<file path="src/rtl/icache_pkg.sv">
// Shared types for the instruction cache: word type, frame layout and sizing constants.
package icache_pkg;

    localparam int WORD_W          = 32;
    localparam int WORDADDR_W      = 30;
    localparam int DEFAULT_NFRAMES = 16;

    typedef logic [WORD_W-1:0]     word_t;
    typedef logic [WORDADDR_W-1:0] tagfield_t;

    // Tag field is wide enough for any frame count; unused upper bits stay zero.
    typedef struct packed {
        logic      valid;
        tagfield_t tag;
        word_t     data;
    } icache_frame_t;

    // Drops the byte offset so memory always sees a word-aligned address.
    function automatic word_t wordAlign(input word_t addr);
        return {addr[WORD_W-1:2], 2'b00};
    endfunction

endpackage

</file>
<file path="src/rtl/icache_if.sv">
// Instruction-side bundle: datapath request/response plus the memory read port.
import icache_pkg::*;

interface icache_if;

    logic  imemREN;
    word_t imemaddr;
    logic  ihit;
    word_t imemload;
    logic  iREN;
    word_t iaddr;
    logic  iwait;
    word_t iload;

    modport slave (
        input  imemREN, imemaddr, iwait, iload,
        output ihit, imemload, iREN, iaddr
    );

    modport master (
        output imemREN, imemaddr, iwait, iload,
        input  ihit, imemload, iREN, iaddr
    );

endinterface

</file>
<file path="src/rtl/icache.sv">
// Direct-mapped, read-only instruction cache with one word per frame and a two-state fill FSM.
module icache
    import icache_pkg::*;
#(
    parameter int NFRAMES = DEFAULT_NFRAMES
) (
    input  logic     CLK,
    input  logic     RST,
    icache_if.slave  cif
);

    localparam int IDX_W = $clog2(NFRAMES);

    typedef enum logic {IDLE, FILL} state_t;

    state_t          state;
    icache_frame_t   frames [NFRAMES];
    word_t           missAddr;
    logic            iRen;

    logic [IDX_W-1:0] reqIdx;
    logic [IDX_W-1:0] missIdx;
    tagfield_t        reqTag;
    tagfield_t        missTag;
    icache_frame_t    reqFrame;
    logic             hit;

    // Split request and miss addresses into index/tag and look up the addressed frame.
    always_comb begin
        reqIdx   = cif.imemaddr[2 +: IDX_W];
        reqTag   = tagfield_t'(cif.imemaddr[WORD_W-1:2+IDX_W]);
        missIdx  = missAddr[2 +: IDX_W];
        missTag  = tagfield_t'(missAddr[WORD_W-1:2+IDX_W]);
        reqFrame = frames[reqIdx];
        hit      = (state == IDLE) && cif.imemREN && reqFrame.valid
                   && (reqFrame.tag == reqTag);
    end

    assign cif.ihit     = hit;
    assign cif.imemload = hit ? reqFrame.data : '0;
    assign cif.iREN     = iRen;
    assign cif.iaddr    = missAddr;

    // Miss handling: latch the aligned address, hold the read until memory answers, then fill.
    always_ff @(posedge CLK) begin
        if (RST) begin
            state    <= IDLE;
            iRen     <= 1'b0;
            missAddr <= '0;
            for (int i = 0; i < NFRAMES; i++) begin
                frames[i] <= '0;
            end
        end else begin
            case (state)
                IDLE: begin
                    if (cif.imemREN && !hit) begin
                        missAddr <= wordAlign(cif.imemaddr);
                        iRen     <= 1'b1;
                        state    <= FILL;
                    end
                end
                FILL: begin
                    if (!cif.iwait) begin
                        frames[missIdx] <= '{valid: 1'b1, tag: missTag, data: cif.iload};
                        iRen            <= 1'b0;
                        missAddr        <= '0;
                        state           <= IDLE;
                    end
                end
                default: begin
                    state <= IDLE;
                end
            endcase
        end
    end

endmodule

</file>
<file path="src/flat_wrapper.sv">
// flat-port wrapper written by rule: the top's interface ports become plain ports
module icache_flat import icache_pkg::*;
#(
    parameter int NFRAMES = DEFAULT_NFRAMES
)
  (CLK, RST, cif_imemREN, cif_imemaddr, cif_iwait, cif_iload, cif_ihit, cif_imemload, cif_iREN, cif_iaddr);
  icache_if cif_i ();
  input  logic CLK;
  input  logic RST;
  input wire logic [$bits(cif_i.imemREN)-1:0] cif_imemREN;
  input wire logic [$bits(cif_i.imemaddr)-1:0] cif_imemaddr;
  input wire logic [$bits(cif_i.iwait)-1:0] cif_iwait;
  input wire logic [$bits(cif_i.iload)-1:0] cif_iload;
  output wire logic [$bits(cif_i.ihit)-1:0] cif_ihit;
  output wire logic [$bits(cif_i.imemload)-1:0] cif_imemload;
  output wire logic [$bits(cif_i.iREN)-1:0] cif_iREN;
  output wire logic [$bits(cif_i.iaddr)-1:0] cif_iaddr;
  assign cif_i.imemREN = cif_imemREN;
  assign cif_i.imemaddr = cif_imemaddr;
  assign cif_i.iwait = cif_iwait;
  assign cif_i.iload = cif_iload;
  assign cif_ihit = cif_i.ihit;
  assign cif_imemload = cif_i.imemload;
  assign cif_iREN = cif_i.iREN;
  assign cif_iaddr = cif_i.iaddr;
  icache #(.NFRAMES(NFRAMES)) u_core (.CLK(CLK), .RST(RST), .cif(cif_i));
endmodule
</file>
<file path="config.mk">
export PLATFORM = asap7
export DESIGN_NAME = icache_flat
export DESIGN_NICKNAME = d
export VERILOG_FILES = /design/src/rtl/icache_pkg.sv /design/src/rtl/icache_if.sv /design/src/rtl/icache.sv /design/src/flat_wrapper.sv
export SDC_FILE = /design/constraint.sdc
export NUM_CORES = 1
export LEC_CHECK = 0
export ABC_AREA = 1
export ABC_CLOCK_PERIOD_IN_PS = 600
export BUFFER_PORTS_ARGS = -buffer_cell BUFx4_ASAP7_75t_R
export CAP_MARGIN = 10
export CORE_ASPECT_RATIO = 0.6
export CORE_MARGIN = 1.5
export CORE_UTILIZATION = 25
export CORNER = TC
export DETAILED_ROUTE_END_ITERATION = 7
export GPL_TIMING_DRIVEN = 0
export PLACE_DENSITY_LB_ADDON = 0.25
export SLEW_MARGIN = 10
export SYNTH_ARGS = -nofsm -noshare
export SYNTH_HDL_FRONTEND = slang
export SYNTH_SLANG_ARGS = --single-unit
</file>
<file path="constraint.sdc">
# times in ps, capacitances in fF
create_clock -name CLK -period 600 [get_ports CLK]
set_input_delay 120 -clock CLK [delete_from_list [all_inputs] [get_ports CLK]]
set_output_delay 120 -clock CLK [all_outputs]
set_load 1 [all_outputs]
</file>
==> impl_metrics.yaml, run 1 <==
status:
  status: "finished, violations left"
  violations: "setup timing"
route:
  drt_iter0_markers: 1578
  via_count: 64500
  ant_nets: 0
  routed_via_density: 10.1
  wl_um: 35100
  drtPass1Iterations: 5
  drc: 0
  routedWlPerCell_um: 5.48
die:
  rows: 150
  fp.dieH_um: 43.7
  die_width_um: 70.8
  dieArea_um2: 3100
  coreArea_um2: 2750
  initial_core_util_pct: 25.1
  boundaryPins: 134
timing:
  skew_ps: 16.2
  min_period_ps: 673
  setup_viol: 33
  worst_pin_slew_ps: 119
  drv_slew: 0
  final_hold_viol_count: 0
  rsz0062_at_grt: "yes"
  fin_ws_ps: -73.3
  max_slew_margin_pct: 62.9
  period_share_pct: 112
  fmax_ghz: 1.49
setup_path:
  crit_type: "in -> out"
  crit_family: "buffers and inverters"
  max_stage_delay_ps: 57
  cp-startpoint: "cif_imemaddr[5]"
  worstPathRequired_ps: 480
  cp-end-kind: "primary output"
  r2r_start: "u_core.frames[9][50]$_DFFE_PP_"
  crit_arrival_ps: 553
  path_cells: "BUFx3 > INVx3 > BUFx3 > AOI21x1 > NAND2x1 > NAND3x1 > NAND2x2 > AND4x1 > AND3x1 > NAND2x2 > BUFx6f > BUFx12f > AOI211x1 > BUFx4f"
  crit_fanout: 10
  cp-start-kind: "primary input"
  path_buf_inv: 6
  cp_slowest_cell: "BUFx3"
synthesis:
  synth_seq_cells: 976
  ys_types: 31
  yosysWarnings: 1
  avgSynthCellArea_um2: 0.122
  synthCells: 5659
  synth.top_cell.area_share_pct: 41.2
  yosysSeqAreaShare_pct: 41.2
  netlist_top_cells_area: "DFFHQNx1 (41%), AO32x1 (16%), INVx1 (7.3%)"
  syn-cell-area_um2: 690
  yosys.area.top_type: "DFFHQNx1"
global_routing:
  gr-total-overflow: 0
  grt_util_all_layers_pct: 12.9
  grt_pass1_wl_um: 43800
  grt_pass1_vias: 48800
  grt_max_degree: 27
final_layout:
  final_util_pct: 28.0
  area_growth_pct: 11.3
  drive_gt1_share_pct: 20.1
  nNetsFinal: 5981
  final_cells: 6404
  antenna_cells: 0
power_and_ir_drop:
  powerDensity_nw_per_um2: 5700
  power_leakage_uw: 0.679
  ir_drop_uv: 2850
cts:
  numCtsBuffers: 50
  htreeDepth: 2
  cts_tree: "built"
  clk_pin_slew_ps: 20
  cts_num_sinks: 976
  cts_max_path_buffers: 3
  clk_latency_ps: 109
  cts_root_buffer: "BUFx16f"
placed_design:
  gp_congestion: 0.685
  placed_cells: 6237
  hpwl_um: 25800
  numPortBuffers: 125
worst_hold_path:
  hold_path.class: "in -> reg"
  hold_path.startpoint: "cif_imemaddr[20]"
run:
  cap_violations: 0
[power breakdown]
group	switching, uW	leakage [uW]	total, uW	internal [uW]
clock	757	0.0450	1770	1010
sequential	4.26	0.214	1940	1940
combinational	462	0.420	671	209
total	1220	0.679	4380	3160
[Yosys cell counts, drive strengths merged]
| master | instances |
|---|---|
| INV | 1154 |
| DFFHQN | 976 |
| AO32 | 944 |
| BUF | 604 |
| AO21 | 488 |
| NAND2 | 331 |
| AOI21 | 287 |
| OAI21 | 238 |
| NOR2 | 204 |
| OA21 | 164 |
| AND2 | 77 |
| NAND3 | 46 |
| OR3 | 35 |
| AND3 | 24 |
| NOR3 | 23 |
| OA211 | 22 |
| AOI211 | 19 |
| AND4 | 10 |
| OA22 | 8 |
| XOR2 | 2 |
| AOI22 | 1 |
| OR2 | 1 |
| TIELO | 1 |
[cell families after synthesis]
logic type | after synthesis | synth area share (%)
AOI/OAI and AO/OA | 2171 | 34.5
xor gates and xnor gates | 2 | 0.0465
buffers and inverters | 1758 | 14.0
DFF | 976 | 41.2
other | 1 | 0.00634
and+or+nand+nor | 751 | 10.3
[registers in the layout (all words and copies together), names as in the netlist]
register / count
u_core.frames: 944
u_core.cif.iREN: 1
u_core.cif.iaddr: 30
u_core.state: 1
[final cells by class]
cell class | count | area, um^2
Fill cell | 12200 | 1980
Multi-Input combinational cell | 2924 | 311
Sequential cell | 976 | 285
Buffer | 604 | 57.1
Inverter | 1154 | 50.8
Clock buffer | 74 | 26.7
Timing Repair Buffer | 201 | 22.1
Tap cell | 452 | 13.2
Clock inverter | 17 | 2.54
Tie cell | 2 | 0.0875
[per-layer routing]
metal  up-vias  track usage [%]  wire (um)
M7           -                0          1
M6           2            0.193        116
M1       20000                -          -
M4         559             11.4       8230
M3        7899             19.6      12700
M5          72             1.44        647
M2       35900             31.7      13500
[path summary, 6_finish.rpt]
path | cells after the start | slack (ps) | endpoint
worst max-delay path | 14 | -73 | cif_imemload[23]
worst min-delay path | 3 | 52 | u_core.cif.iaddr[20]$_SDFFE_PP0P_
worst max register to register | 17 | 128 | u_core.cif.iaddr[12]$_SDFFE_PP0P_
worst min register to register | 2 | 63 | u_core.frames[14][13]$_DFFE_PP_
[layout by cell type (no fill, tap or decap), types with 110 or more instances in the layout]
cell type  count
AO21x1       487
AO32x1       944
AOI21x1      287
BUFx2        469
BUFx4        110
DFFHQNx1     976
INVx1       1149
NAND2x1      320
NOR2x1       200
OA21x2       164
OAI21x1      238
[stage by stage]
step | hold slack, ps | worst slack (ps) | setup TNS (ps) | cell area [um^2] | total power (uW)
2_1_floorplan | 61.8 | 29.4 | 0 | 690 | 2390
3_3_place_gp | 62.6 | -171 | -5725 | 716 | 2610
3_5_place_dp | 63.1 | -168 | -5589 | 716 | 2610
4_1_cts | 36.9 | -50.1 | -1422 | 766 | 4340
5_1_grt | 46.4 | -74.9 | -2191 | 768 | 4410
6_report | 51.9 | -73.3 | -2112 | 768 | 4380
[worst register-to-register path, delay by kind of cell (launching register included)]
family	cells	stage delay, ps
buffers and inverters	4	128
AND/OR/NAND/NOR	9	174
AO/OA/AOI/OAI	4	85
flip-flops	1	64
[repair_timing]
item | CTS | global route
gates cloned | 11 | 3
resized for setup | 345 | 22
setup endpoints to repair | 33 | 33
hold buffers | 0 | 0
setup buffers | 57 | 5
pin swaps | 49 | 21
No activity file was read; power rests on OpenSTA's default activity.
==> run 2, diff against run 1 <==
- CORE_UTILIZATION: 25 -> 38
- GPL_ROUTABILITY_DRIVEN: unset -> 0
- MAX_ROUTING_LAYER: unset -> M5
==> impl_metrics.yaml, run 2 (same netlist as run 1, synthesis figures left out) <==
power_and_ir_drop:
  p_sw_uw: 1170
  internal_power_uw: 3120
  combPwrFrac_pct: 15.2
  sw_frac_of_total_pct: 27.3
  ir_drop_uv: 2650
  seqPwrFrac_pct: 45.3
  power_leakage_uw: 0.673
  powerDensity_nw_per_um2: 5620
  p_clk_share_pct: 39.5
setup_path:
  cp-start-kind: "primary input"
  rrSetupSlack_ps: 142
  cp-end-kind: "primary output"
  r2r_cells: 16
  crit_type: "in -> out"
  crit_arrival_ps: 544
  crit_fanout: 10
  worstPathRequired_ps: 480
cts:
  cts_num_sinks: 976
  cts_max_path_buffers: 3
  clk_pin_slew_ps: 22
  cts_tree: "built"
  cts_root_buffer: "BUFx16f"
  htreeDepth: 2
  clk_latency_ps: 108
  numCtsBuffers: 49
global_routing:
  grt_pass1_wl_um: 40400
  grt_max_degree: 27
  grt_util_all_layers_pct: 22.4
  grt_pass1_vias: 48000
  gr-total-overflow: 0
timing:
  setup_tns_ps: -1757
  rsz0062_at_grt: "yes"
  worst_pin_slew_ps: 124
  fmax_ghz: 1.51
  max_slew_margin_pct: 61.3
  min_period_ps: 664
  final_hold_viol_count: 0
  fin_ws_ps: -64.4
  period_share_pct: 111
  setup_viol: 33
  drv_slew: 0
  skew_ps: 18.2
placed_design:
  numPortBuffers: 125
  dp_slack_ps: -144
  hpwl_um: 22900
route:
  wl_m3_um: 11800
  routed.top_layer: "M5"
  via_count: 63800
  wl_um: 31700
  ant_nets: 0
  m2_length_um: 11100
  drc: 0
  routed_via_density: 10.1
  route.m4.wl_um: 8220
  drtPass1Iterations: 8
  routedWlPerCell_um: 5.02
  drt_iter0_markers: 2111
die:
  coreArea_um2: 1800
  die_width_um: 58.0
  rows: 121
  initial_core_util_pct: 38.4
  fp.dieH_um: 36.0
  boundaryPins: 134
  dieArea_um2: 2090
final_layout:
  layout_common_cells: "INVx1 (1149), DFFHQNx1 (976), AO32x1 (944)"
  regMostFlops: "u_core.frames"
  layout_commonest_cell: "INVx1"
  nNetsFinal: 5981
  antenna_cells: 0
  area_growth_pct: 10.5
  drive_gt1_share_pct: 20.1
  largest_reg_flops: 944
worst_hold_path:
  holdPathStages: 3
  hold_path.class: "in -> reg"
status:
  status: "finished, violations left"
  violations: "setup timing"
run:
  cap_violations: 0
-- run 2: cell types whose count changed in the layout (fill, tap and decap cells not counted), moves of 6 or more --
cell / delta
BUFx6f: -6
INVx3: -9
BUFx2: +12
BUFx4f: +15
BUFx4: -7
-- run 2: area by class of cell --
| class | instances | area [um^2] |
|---|---|---|
| tie | 2 | 0.0875 |
| buffer | 604 | 56.9 |
| sequential | 976 | 285 |
| multi-input combinational | 2924 | 312 |
| clock inverter | 4 | 0.758 |
| inverter | 1154 | 50.8 |
| timing repair buffer | 202 | 21.4 |
| fill | 8890 | 1030 |
| tap | 365 | 10.6 |
| clock buffer | 85 | 26.5 |
-- run 2: critical path, cell delays in order --
cell and delay [ps]:
BUFx12f 16, INVx11 12, BUFx12f 23, BUFx12f 24, AO21x1 28, NOR2x1 17, OAI21x1 15, NOR2x1 21
NOR3x1 25, INVx1 25, AND4x1 32, AND4x1 37, NAND2x2 31, BUFx6f 39, NOR3x2 19, BUFx4 29
-- run 2: final timing paths --
path                                                     start                                 to
worst max-delay path                           cif_imemaddr[2]                    cif_imemload[0]
worst min-delay path                          cif_imemaddr[30]  u_core.cif.iaddr[30]$_SDFFE_PP0P_
worst max register to register  u_core.frames[4][50]$_DFFE_PP_   u_core.cif.iaddr[8]$_SDFFE_PP0P_
worst min register to register  u_core.frames[7][13]$_DFFE_PP_     u_core.frames[7][13]$_DFFE_PP_
-- run 2: stage by stage --
stage	std cells	utilization, %	power, uW	cell area (um^2)	hold WS, ps
floorplan	5660	-	2390	690	61.8
global placement	6150	39.7	2590	714	62.6
detailed placement	6150	39.7	2590	714	63.1
CTS	6275	42.2	4220	758	42.5
global route	6316	42.5	4310	763	51.4
finish	6316	42.5	4290	763	46.2
-- run 2: what timing repair did --
action	4_1_cts	5_1_grt
gates resized for setup	322	27
setup buffers	30	36
hold buffers	0	0
pin swaps	40	45
endpoints found under the setup margin	33	33
gates cloned	6	5
-- run 2: power by group through the flow --
stage	sequential [uW]	clock, uW	combinational [uW]
after global placement	2010	0	575
final	1940	1690	651
after CTS	1950	1670	607
after global routing	1940	1720	644
after detailed placement	2010	0	576
after floorplan	2010	0	381
-- run 2: metal layers --
metal	up-vias	track usage, %
M4	652	13.1
M3	8346	27.1
M1	20000	-
M2	34800	43.9
M7	-	-
M6	0	-
M5	0	1.52
